`config.mk`:
```
export PLATFORM = asap7
export DESIGN_NAME = uart_tx_framer
export DESIGN_NICKNAME = d
export VERILOG_FILES = /design/src/rtl/uart_tx_framer.sv
export SDC_FILE = /design/constraint.sdc
export NUM_CORES = 1
export LEC_CHECK = 0
export ABC_AREA = 1
export BUFFER_PORTS_ARGS = -buffer_cell BUFx2_ASAP7_75t_R
export CAP_MARGIN = 20
export CORE_MARGIN = 2
export CORE_UTILIZATION = 55
export CORNER = BC
export CTS_CLUSTER_SIZE = 40
export DETAILED_ROUTE_END_ITERATION = 16
export PLACE_DENSITY = 0.86
export SYNTH_ARGS = -nofsm -noshare
export SYNTH_HDL_FRONTEND = slang
export SYNTH_SLANG_ARGS = --single-unit
```
`constraint.sdc`:
```
# times in ps, capacitances in fF
create_clock -name clk -period 410 [get_ports clk]
set_clock_uncertainty 5 [all_clocks]
set_input_delay 61.5 -clock clk [delete_from_list [all_inputs] [get_ports clk]]
set_output_delay 61.5 -clock clk [all_outputs]
set_load 1 [all_outputs]
```
`src/rtl/uart_tx_framer.sv`:
```
// UART transmit framer: pulls bytes from an upstream FIFO and
// serialises them as start / 8 data LSB-first / optional parity / stop.
module uart_tx_framer #(
  parameter logic [31:0] CLOCK_FREQUENCY = 32'd50_000_000,
  parameter logic [31:0] BAUD_RATE       = 32'd115200,
  parameter int          PARITY          = 0,
  parameter int          STOP_BITS       = 1
) (
  input  logic       clk,
  input  logic       rst,
  input  logic [7:0] din,
  input  logic       empty,
  output logic       re,
  output logic       dout,
  output logic       busy
);

  localparam int CLKS_PER_BIT = int'(CLOCK_FREQUENCY / BAUD_RATE);
  localparam int STOP_CLKS    = STOP_BITS * CLKS_PER_BIT;
  localparam int CNT_W        = $clog2(STOP_CLKS);

  localparam logic [CNT_W-1:0] BIT_LAST  = CNT_W'(CLKS_PER_BIT - 1);
  localparam logic [CNT_W-1:0] STOP_LAST = CNT_W'(STOP_CLKS - 1);

  typedef enum logic [2:0] {
    ST_IDLE,
    ST_FETCH,
    ST_LOAD,
    ST_START,
    ST_DATA,
    ST_PARITY,
    ST_STOP
  } state_t;

  state_t           state_q, state_d;
  logic [CNT_W-1:0] cnt_q, cnt_d;
  logic [2:0]       bit_q, bit_d;
  logic [7:0]       shreg_q, shreg_d;
  logic             par_q, par_d;
  logic             dout_q, dout_d;
  logic             bit_end;

  // State, baud counter, shift register and line register.
  always_ff @(posedge clk or posedge rst) begin
    if (rst) begin
      state_q <= ST_IDLE;
      cnt_q   <= '0;
      bit_q   <= '0;
      shreg_q <= '0;
      par_q   <= 1'b0;
      dout_q  <= 1'b1;
    end else begin
      state_q <= state_d;
      cnt_q   <= cnt_d;
      bit_q   <= bit_d;
      shreg_q <= shreg_d;
      par_q   <= par_d;
      dout_q  <= dout_d;
    end
  end

  // Next-state logic; dout_d is the level of the bit that starts
  // at the coming edge, so the line stays glitch-free and registered.
  always_comb begin
    state_d = state_q;
    cnt_d   = cnt_q;
    bit_d   = bit_q;
    shreg_d = shreg_q;
    par_d   = par_q;
    dout_d  = dout_q;
    bit_end = (cnt_q == BIT_LAST);
    unique case (state_q)
      ST_IDLE: begin
        dout_d = 1'b1;
        if (!empty) state_d = ST_FETCH;
      end
      ST_FETCH: begin
        state_d = ST_LOAD;
      end
      ST_LOAD: begin
        shreg_d = din;
        par_d   = (PARITY == 1) ? ~^din : ^din;
        dout_d  = 1'b0;
        cnt_d   = '0;
        state_d = ST_START;
      end
      ST_START: begin
        if (bit_end) begin
          cnt_d   = '0;
          bit_d   = '0;
          dout_d  = shreg_q[0];
          state_d = ST_DATA;
        end else begin
          cnt_d = cnt_q + 1'b1;
        end
      end
      ST_DATA: begin
        if (bit_end) begin
          cnt_d = '0;
          if (bit_q == 3'd7) begin
            if (PARITY != 0) begin
              dout_d  = par_q;
              state_d = ST_PARITY;
            end else begin
              dout_d  = 1'b1;
              state_d = ST_STOP;
            end
          end else begin
            bit_d   = bit_q + 3'd1;
            shreg_d = {1'b0, shreg_q[7:1]};
            dout_d  = shreg_q[1];
          end
        end else begin
          cnt_d = cnt_q + 1'b1;
        end
      end
      ST_PARITY: begin
        if (bit_end) begin
          cnt_d   = '0;
          dout_d  = 1'b1;
          state_d = ST_STOP;
        end else begin
          cnt_d = cnt_q + 1'b1;
        end
      end
      ST_STOP: begin
        if (cnt_q == STOP_LAST) begin
          cnt_d   = '0;
          state_d = empty ? ST_IDLE : ST_FETCH;
        end else begin
          cnt_d = cnt_q + 1'b1;
        end
      end
      default: begin
        state_d = ST_IDLE;
      end
    endcase
  end

  assign re   = (state_q == ST_FETCH);
  assign busy = (state_q != ST_IDLE);
  assign dout = dout_q;

endmodule

```
# Word-level counts from Yosys, hierarchy flattened

Cells that the tools add are included.

Muxes and demuxes: 22
Equality and inequality tests: 15
Add/sub/neg operators: 2
Reduce and logical (&&, ||, !) cells: 11

Operators by type and width:

| kind                                                | count |
|---|---|
| two-way mux 3 bit                                   | 9 |
| one-hot mux 3 bit (7 select lines)                  | 1 |
| one-hot mux 9 bit (2 select lines)                  | 1 |
| two-way mux 8 bit                                   | 2 |
| one-hot mux 8 bit (2 select lines)                  | 1 |
| inequality test 2 bit, second input constant        | 7 |
| equality test 3 bit, second input constant          | 4 |
| adder 9 x 1 -> 9 bit, second input constant         | 1 |
| equality test 9 bit, second input constant          | 1 |
| two-way mux 9 bit                                   | 1 |
| AND reduction 4 bit                                 | 2 |
| equality test 3 x 2 -> 1 bit, second input constant | 2 |
| one-hot mux 3 bit (2 select lines)                  | 1 |
| AND reduction 6 bit                                 | 1 |
| nonzero test 2 bit                                  | 3 |
| two-way mux 1 bit                                   | 5 |
| one-hot mux 1 bit (5 select lines)                  | 1 |
| nonzero test 5 bit                                  | 1 |
| OR reduction 4 bit                                  | 1 |
| adder 3 x 1 -> 3 bit, second input constant         | 1 |
| equality test 3 x 1 -> 1 bit, second input constant | 1 |
| zero test 3 bit                                     | 1 |
| AND reduction 3 bit                                 | 1 |
| nonzero test 3 bit                                  | 1 |

Output and inout bits: 3
Register bits after elaboration: 24
Input port bits: 11

# Logic depth before layout (Yosys ltp)

Gate-level depths: netlist of run 1.

Depth in word-level cells: 4
Gate-level depth with buffers: 9
Gate-level depth less buffers: 8

# Worst setup path before layout of run 1

No wires, ideal clock.

Path kind: register to register
Start point: register cnt_q[5]
End point: register shreg_q[0]
Data arrival time: 168.7 ps
Slack: 221.5 ps
Cell stages (with the launch flop): 9
Setup time: 14.9 ps
Path buffers: 1
Path through: DFFASRHQNx1 > NOR2x1 > INVx2 > NOR2x1 > INVx1 > OAI21x1 > BUFx3 > AO21x1 > NAND2x2

Longest elaborated chain between the ends: 3

Ends and longest elaborated chain:

| element                         | line | RTL |
|---|---|---|
| from (decl)                     | 36   | `logic [CNT_W-1:0] cnt_q, cnt_d;` |
| from (signal assigned)          | 54   | `cnt_q <= cnt_d;` |
| equality test 9 bit             | 71   | `bit_end = (cnt_q == BIT_LAST);` |
| inequality test 2 bit (no line) | n/a  |  |
| AND reduction 3 bit (no line)   | n/a  |  |
| to (signal assigned)            | 56   | `shreg_q <= shreg_d;` |
| to (decl)                       | 38   | `logic [7:0] shreg_q, shreg_d;` |

Every way passes these cells.
A chain may end at the register's enable or synchronous reset.

# Worst setup path after layout of run 1

Start point: register state_q[0]
End point: output busy

Longest elaborated chain between the ends: 1

Ends and longest elaborated chain:

| element                | line | RTL |
|---|---|---|
| from (decl)            | 35   | `state_t state_q, state_d;` |
| from (signal assigned) | 53   | `state_q <= state_d;` |
| nonzero test 3 bit     | 141  | `assign busy = (state_q != ST_IDLE);` |
| to (decl)              | 15   | `output logic busy` |

Every way passes these cells.

==> results.cfg, run 1 <==
[run_status]
status = completed

[cells_and_area]
areaGrowthSynthToFinish_pct = 10.94
nFillCells = 253
diodes = 0
final_nets = 242
layout-drive-gt1-share = 0.2000

[placement]
port_buffers = 13
hpwl_um = 325.2
gp_congestion = 0.5515

[routing]
routed_wl_um = 404
vias = 1656
drt-vias-per-instance = 5.914
avgRoutedWirePerCell_um = 1.443
wirelength_m2_um = 152
ant_nets = 0
drt_first_iter_violations = 36
drt_pass1_iterations = 2
drc = 0
wl_m4_um = 16
wl_m3_um = 213

[synthesis]
avgSynthCellArea_um2 = 0.1353
yosysSeqAreaShare = 0.3430
synth_flop_cell = DFFASRHQNx1
syn_inst = 196
ys_warn_count = 1
synth-seq-cells = 24
synth_cell_types = 29
yosys.area.top_type = DFFASRHQNx1
synth.top_cell.area_share = 0.3430
synth-async-reset-ratio = 1.000
syn_area_um2 = 26.52
synthTopCellsByArea = DFFASRHQNx1 (34%), OAI21x1 (11%), NOR2x1 (7.3%)

[floorplan]
io_pins = 14
rows = 25
dieWidth_um = 10.94
die_h_um = 10.94
initial_core_util = 0.5729
fp.coreArea_um2 = 46.29
die_area_um2 = 119.8

[grt]
grt.total_usage = 0.04312
grt_overflow = 0
busiest_layer = M2
m2_usage = 0.09083
grtUsagem4 = 0.01089
grt_pass1_wl_um = 696
grt_max_degree = 25
first_global_vias = 1582
use_m3 = 0.08784

[worst_setup_path]
critical_path_class = flip-flop to output pin
reg2reg_to = state_q[2]
reg2regPathDepth = 6
critPathCaptureType = output pin
critPathArrivalTime_ps = 196
path_max_fanout = 7
critPathRequiredTime_ps = 344
reg2reg_slack_ps = 177
cp-start-kind = flip-flop
reg2reg_from = state_q[0]

[sta]
fin_crit_sh = 0.6411
relSlewSlack = 0.5268
finalSetupTns_ps = 0
worstMarginPinSlew_ps = 151.4
min_period_ps = 262.8
fmax_mhz = 3805
rsz0062_at_grt = false
slew_viol_final = 0
setup_viol = 0
hold_violations = 0

[power]
p_int_uw = 242.2
p_total_uw = 516.0
netSwitchingFraction = 0.5306
powerDensity_nw_per_um2 = 17540
pwr-share-comb = 0.608
power_frac_seq = 0.314
power.leakage_nw = 14.01
p_clk_frac = 0.078
ir_drop_mv = 3.601
power.switching_uw = 273.8

[clock_tree]
cts_made_buffers = 3
clk_pin_slew_worst_paths_ps = 32
cts.sinks = 24
h-tree-depth = 1
cts_root_buffer = BUFx2
insertion_delay_ps = 38
post-cts-setup-buffers = 0
ctsLongestPathBuffers = 2
post_cts.resized_instances = 0
hold_buffers = 0
cts_tree = built

[worst_hold_path]
hp-class = primary input to flip-flop
min_path_cells = 3
hold_start = din[7]
min_delay_worst_endpoint = shreg_q[7]

[run]
cap_violations = 0
## flip-flops by register name, summed over array words and instances, names as in the netlist
| name | flops |
|---|---|
| dout | 1 |
| shreg_q | 8 |
| state_q | 3 |
| cnt_q | 9 |
| bit_q | 3 |
## worst max-delay path by stage
stage / slack (ps) / from / cells past startpoint / to
floorplan: 221 / cnt_q[5] / 8 / shreg_q[0]
global placement: 184 / state_q[0] / 6 / state_q[1]
detailed placement: 181 / state_q[0] / 6 / state_q[1]
CTS: 146 / state_q[0] / 4 / busy
global route: 139 / state_q[0] / 4 / busy
finish: 147 / state_q[0] / 4 / busy
## layout by cell type, fill, tap and decap left out, types with 5 or more instances in the layout
cell	instances
NAND3x1	10
AO21x1	14
DFFASRHQNx1	24
OAI21x1	25
INVx1	24
AND2x2	5
NAND2x2	7
TIEHIx1	24
NOR2x1	22
AOI21x1	9
NAND2x1	21
BUFx2	16
## final cells by class
class / instances / area [um^2] / area share
Multi-Input combinational cell: 135 / 15.08 / 0.5124
Tap cell: 50 / 1.458 / 0.04955
Clock buffer: 3 / 0.2187 / 0.007433
Timing Repair Buffer: 13 / 0.9477 / 0.03221
Tie cell: 24 / 1.050 / 0.03568
Inverter: 30 / 1.502 / 0.05104
Clock inverter: 1 / 0.07290 / 0.002478
Sequential cell: 24 / 9.098 / 0.3092
## critical path: stages, from the launching register on
cell and delay, ps:
DFFASRHQNx1 85, NAND2x1 34, NOR2x1 16, INVx1 9, BUFx2 14
## layer usage
metal  part of all wire  vias to the layer above
M1                    -                      670
M3                 0.53                       53
M7                    0                        -
M4                0.040                       16
M5                0.052                        0
M6                    0                        0
M2                 0.38                      917
## cell families (layout without fill, tap and decap cells)
logic type | Yosys count | after routing | synth area share
flops | 24 | 24 | 0.3430
other cells | 1 | 24 | 0.001649
xor+xnor | 2 | 2 | 0.01209
compound gates | 52 | 52 | 0.2177
buf+inv | 36 | 47 | 0.08686
simple gates | 81 | 81 | 0.3386
## per-stage QoR
stage          utilization  std cells  instance area [um^2]  setup slack, ps  hold slack (ps)
6_report            0.6356        280                 29.42            147.2            27.79
3_5_place_dp        0.6293        276                 29.13            181.4            34.43
3_3_place_gp        0.6293        276                 29.13            183.6            33.85
4_1_cts             0.6356        280                 29.42            146.0            26.98
5_1_grt             0.6356        280                 29.42            138.8            25.92
2_1_floorplan            -        219                 27.53            221.5            32.75
## power by group through the flow
stage	Sequential, mW	Clock, mW	Combinational [mW]
after floorplan	0.142	0	0.324
after global placement	0.164	0	0.312
after detailed placement	0.165	0	0.314
after CTS	0.162	0.0410	0.315
after global routing	0.165	0.0441	0.328
final	0.162	0.0405	0.314
## synthesized netlist by cell type (all sizes together), types with 4 or more instances
master,n
NOR3,4
INV,30
BUF,6
AOI21,9
AND2,6
NAND2,28
OAI21,25
AND3,4
NOR2,25
AO21,14
NAND3,11
DFFASRHQN,24
Power figures use the tool's default switching activity.
==> run 2, diff against run 1 <==
--- a/config.mk
+++ b/config.mk
@@ -13,7 +13,7 @@
 export CORNER = BC
 export CTS_CLUSTER_SIZE = 40
 export DETAILED_ROUTE_END_ITERATION = 16
-export PLACE_DENSITY = 0.86
+export PLACE_DENSITY = 0.89
 export SYNTH_ARGS = -nofsm -noshare
 export SYNTH_HDL_FRONTEND = slang
 export SYNTH_SLANG_ARGS = --single-unit
==> constraint.sdc (replaced) <==
# times in ps, capacitances in fF
create_clock -name clk -period 227 [get_ports clk]
set_clock_uncertainty 5 [all_clocks]
set_input_delay 34.05 -clock clk [delete_from_list [all_inputs] [get_ports clk]]
set_output_delay 34.05 -clock clk [all_outputs]
set_load 1 [all_outputs]
==> results.cfg, run 2 (synthesis gave the netlist of run 1 again) <==
[run_status]
status = completed

[placement]
gp_congestion = 0.5689
port_buffers = 13
hpwl_um = 351.3
dpl_worst_slack_ps = 21.66

[cells_and_area]
final_cell_mix = OAI21x1 (25), INVx1 (24), DFFASRHQNx1 (24), TIEHIx1 (24), NOR2x1 (22)
layout-drive-gt1-share = 0.2236
final_common_cell = OAI21x1
diodes = 0
nFillCells = 239
areaGrowthSynthToFinish_pct = 13.30
top_register = cnt_q
reg_top3 = cnt_q: 9 flops, shreg_q: 8 flops
multi_input_area_um2 = 15.08
largest_reg_flops = 9
final-seq-area_um2 = 9.098
final_nets = 250

[sta]
setup_viol = 0
relSlewSlack = 0.7364
worstMarginPinSlew_ps = 84.34
min_period_ps = 220.5
fin_crit_sh = 0.9714
fmax_mhz = 4535
hold_violations = 0
layout_setup_ws_ps = 6.493
slew_viol_final = 0

[floorplan]
io_pins = 14
rows = 25
die_area_um2 = 119.8
dieWidth_um = 10.94
initial_core_util = 0.5729
die_h_um = 10.94
fp.coreArea_um2 = 46.29

[worst_setup_path]
critical_path_class = flip-flop to output pin
critPathCaptureType = output pin
critPathArrivalTime_ps = 181
reg2reg_from = cnt_q[5]
cp_slowest_cell = DFFASRHQNx1
cp-start-kind = flip-flop
critPathRequiredTime_ps = 188
slowest_delay_ps = 68
crit_chain = BUFx3, NAND2x1, NOR2x1, INVx1, BUFx2
setup.worst_path.start = state_q[0]
path_max_fanout = 4

[routing]
drt_pass1_iterations = 4
drt_first_iter_violations = 76
routed_wl_um = 420
drt-vias-per-instance = 5.808
vias = 1667
drc = 0
avgRoutedWirePerCell_um = 1.463
ant_nets = 0

[clock_tree]
clk_pin_slew_worst_paths_ps = 27
post-cts-setup-buffers = 0
cts_made_buffers = 3
cts_root_buffer = BUFx2
cts.sinks = 24
h-tree-depth = 1
insertion_delay_ps = 36
hold_buffers = 0
cts_tree = built
ctsLongestPathBuffers = 2
post_cts.resized_instances = 0

[power]
p_clk_frac = 0.066
powerDensity_nw_per_um2 = 31930
pwr-share-comb = 0.651
power.leakage_nw = 14.62
p_total_uw = 959.4
netSwitchingFraction = 0.5232
p_int_uw = 457.4
power_frac_seq = 0.283
ir_drop_mv = 7.225
power.switching_uw = 502.0

[run]
cap_violations = 0

[grt]
grt_max_degree = 15
grt_pass1_wl_um = 713
grt.total_usage = 0.04397
first_global_vias = 1668
grt_overflow = 0

[worst_hold_path]
hold_start = din[7]
hp-class = primary input to flip-flop
## run 2: cell types whose count changed in the layout (fill, tap and decap cells not counted)
| cell | delta |
|---|---|
| BUFx3 | +8 |
| INVx3 | -1 |
## run 2: path summary, 6_finish.rpt
| path | endpoint | slack, ps | cells past startpoint |
|---|---|---|---|
| worst max register to register | shreg_q[6] | 20 | 8 |
| worst max-delay path | busy | 6 | 5 |
| max in group asynchronous | cnt_q[8] | 156 | 3 |
| min in group asynchronous | shreg_q[4] | 6 | 2 |
| worst min-delay path | shreg_q[7] | 3 | 3 |
| worst min register to register | shreg_q[7] | 34 | 1 |
## run 2: power by group through the flow
stage / registers, mW / logic, mW / clock network [mW]
floorplan: 0.257 / 0.585 / 0
global placement: 0.275 / 0.601 / 0
detailed placement: 0.276 / 0.606 / 0
CTS: 0.271 / 0.607 / 0.0645
global route: 0.275 / 0.652 / 0.0697
finish: 0.272 / 0.625 / 0.0630
## run 2: cell type report
class,instances,share of cell area
Clock buffer,3,0.007278
Inverter,30,0.04998
Multi-Input combinational cell,135,0.5017
Sequential cell,24,0.3028
Tap cell,50,0.04852
Tie cell,24,0.03493
Timing Repair Buffer,21,0.05483
## run 2: worst max-delay path: cells and delay by family, from the launching register on
kind / cells / cell delay, ps
DFF: 1 / 68
buffers and inverters: 3 / 49
and+or+nand+nor: 2 / 29
## run 2: stage by stage
stage,hold slack (ps),utilization,instances,cell area [um^2],TNS [ps]
2_1_floorplan,30.07,-,219,27.53,0
5_1_grt,0.3971,0.6491,287,30.05,-0.8893
4_1_cts,2.201,0.6435,284,29.79,0
6_report,3.442,0.6491,287,30.05,0
3_5_place_dp,34.17,0.6387,281,29.57,0
3_3_place_gp,33.71,0.6387,281,29.57,0
## run 2: routing by layer
layer	wire, um	global-route usage	up-vias
M1	-	-	685
M2	159	0.09418	905
M3	212	0.08860	62
M4	23	0.007591	15
M5	24	0.02273	0
M6	0	0	0
M7	0	0	-
==> run 3, diff against run 2 <==
--- a/config.mk
+++ b/config.mk
@@ -8,8 +8,10 @@
 export ABC_AREA = 1
 export BUFFER_PORTS_ARGS = -buffer_cell BUFx2_ASAP7_75t_R
 export CAP_MARGIN = 20
+export CELL_PAD_IN_SITES_DETAIL_PLACEMENT = 1
+export CELL_PAD_IN_SITES_GLOBAL_PLACEMENT = 1
 export CORE_MARGIN = 2
-export CORE_UTILIZATION = 55
+export CORE_UTILIZATION = 44
 export CORNER = BC
 export CTS_CLUSTER_SIZE = 40
 export DETAILED_ROUTE_END_ITERATION = 16
==> results.cfg, run 3 (synthesis gave the netlist of run 1 again) <==
[run_status]
status = completed

[worst_setup_path]
reg2reg_slack_ps = 19
reg2reg_to = shreg_q[0]
critPathCaptureType = output pin
crit_end = busy
critPathRequiredTime_ps = 188
reg2regPathDepth = 8
critPathArrivalTime_ps = 171
path_max_fanout = 6
reg2reg_from = state_q[0]
cp-start-kind = flip-flop
critical_path_class = flip-flop to output pin
setup.worst_path.start = state_q[2]

[clock_tree]
hold_buffers = 0
insertion_delay_ps = 37
cts_tree = built
h-tree-depth = 1
cts_root_buffer = BUFx2
post_cts.resized_instances = 0
cts_made_buffers = 3
cts.sinks = 24
ctsLongestPathBuffers = 2
clk_pin_slew_worst_paths_ps = 31

[grt]
grt.total_usage = 0.04194
first_global_vias = 1676
grt_pass1_wl_um = 772
grt_max_degree = 16
grt_overflow = 0

[sta]
worstMarginPinSlew_ps = 96.44
hold_violations = 0
setup_viol = 0
slew_viol_final = 0
rsz0062_at_grt = false
fmax_mhz = 4764
whs_ps = 2.198
min_period_ps = 209.9
fin_crit_sh = 0.9248
relSlewSlack = 0.6986
finalSetupTns_ps = 0
layout_setup_ws_ps = 17.07

[placement]
dpl_worst_slack_ps = 22.26
port_buffers = 13
hpwl_um = 382.5
dpl_cell_area_um2 = 29.89
gp_congestion = 0.5541

[power]
powerDensity_nw_per_um2 = 32210
power.leakage_nw = 14.93
p_total_uw = 980.9
ir_drop_mv = 5.980

[run]
cap_violations = 0

[cells_and_area]
stdcell_area_um2 = 30.46
diodes = 0
top_register = cnt_q
areaGrowthSynthToFinish_pct = 14.84
final_nets = 250
layout-drive-gt1-share = 0.2269
reg_top3 = cnt_q: 9 flops, shreg_q: 8 flops
final_cell_mix = OAI21x1 (25), INVx1 (24), DFFASRHQNx1 (24), TIEHIx1 (24), NOR2x1 (22)
final_common_cell = OAI21x1
largest_reg_flops = 9

[routing]
drt-vias-per-instance = 5.830
routed_wl_um = 457
drt_first_iter_violations = 49
vias = 1714
drc = 0
ant_nets = 0
avgRoutedWirePerCell_um = 1.554
drt_pass1_iterations = 2

[floorplan]
dieWidth_um = 11.76
fp.coreArea_um2 = 57.97
rows = 28
die_area_um2 = 138.4
io_pins = 14
initial_core_util = 0.4575
die_h_um = 11.76

[worst_hold_path]
hp-class = primary input to flip-flop
==> run 3: cell types whose count changed in the layout (fill, tap and decap cells not counted) <==
cell    delta
BUFx8      +1
BUFx6f     +1
BUFx3      -1
==> run 3: worst min path at each step <==
stage | start | endpoint | slack, ps | depth (start not counted)
after detailed placement | shreg_q[3] | shreg_q[3] | 35 | 1
after CTS | din[7] | shreg_q[7] | 1 | 3
after global placement | shreg_q[7] | shreg_q[7] | 34 | 1
after global routing | din[7] | shreg_q[7] | 0.6 | 3
final | din[7] | shreg_q[7] | 2 | 3
after floorplan | din[7] | shreg_q[7] | 30 | 2
==> run 3: stage by stage <==
step                      std cells    util
after CTS                       292  0.5224
after floorplan                 219       -
after detailed placement        288  0.5156
after global routing            294  0.5254
final                           294  0.5254
after global placement          288  0.5156
==> run 3: final cells by class <==
cell class | count | area (um^2)
tie | 24 | 1.050
clock buffer | 4 | 0.3937
tap | 56 | 1.633
fill | 392 | 27.51
multi-input combinational | 135 | 15.08
timing repair buffer | 21 | 1.706
sequential | 24 | 9.098
inverter | 30 | 1.502
==> run 3: power by group <==
| part | internal, mW | leakage [nW] | switching [mW] |
|---|---|---|---|
| registers | 0.209 | 2.61 | 0.0538 |
| logic | 0.229 | 12.0 | 0.401 |
| clock network | 0.0380 | 0.283 | 0.0501 |
| total | 0.476 | 14.9 | 0.505 |
==> run 3: repair_timing <==
action / 4_1_cts / 5_1_grt
setup buffers: 0 / 2
setup endpoints to repair: 0 / 1
hold endpoints to repair: 0 / 0
==> run 3: worst max-delay path: stages (launching register included) <==
cell and delay, ps:
DFFASRHQNx1 71, NAND2x1 25, NOR2x1 14, INVx1 8
BUFx2 14
==> run 3: per-layer routing <==
metal	global-route usage	up-vias	wire, um
M7	0	-	0
M6	0	0	0
M5	0.006866	0	6
M4	0.009585	10	20
M3	0.09182	45	244
M2	0.09279	973	186
M1	-	686	-
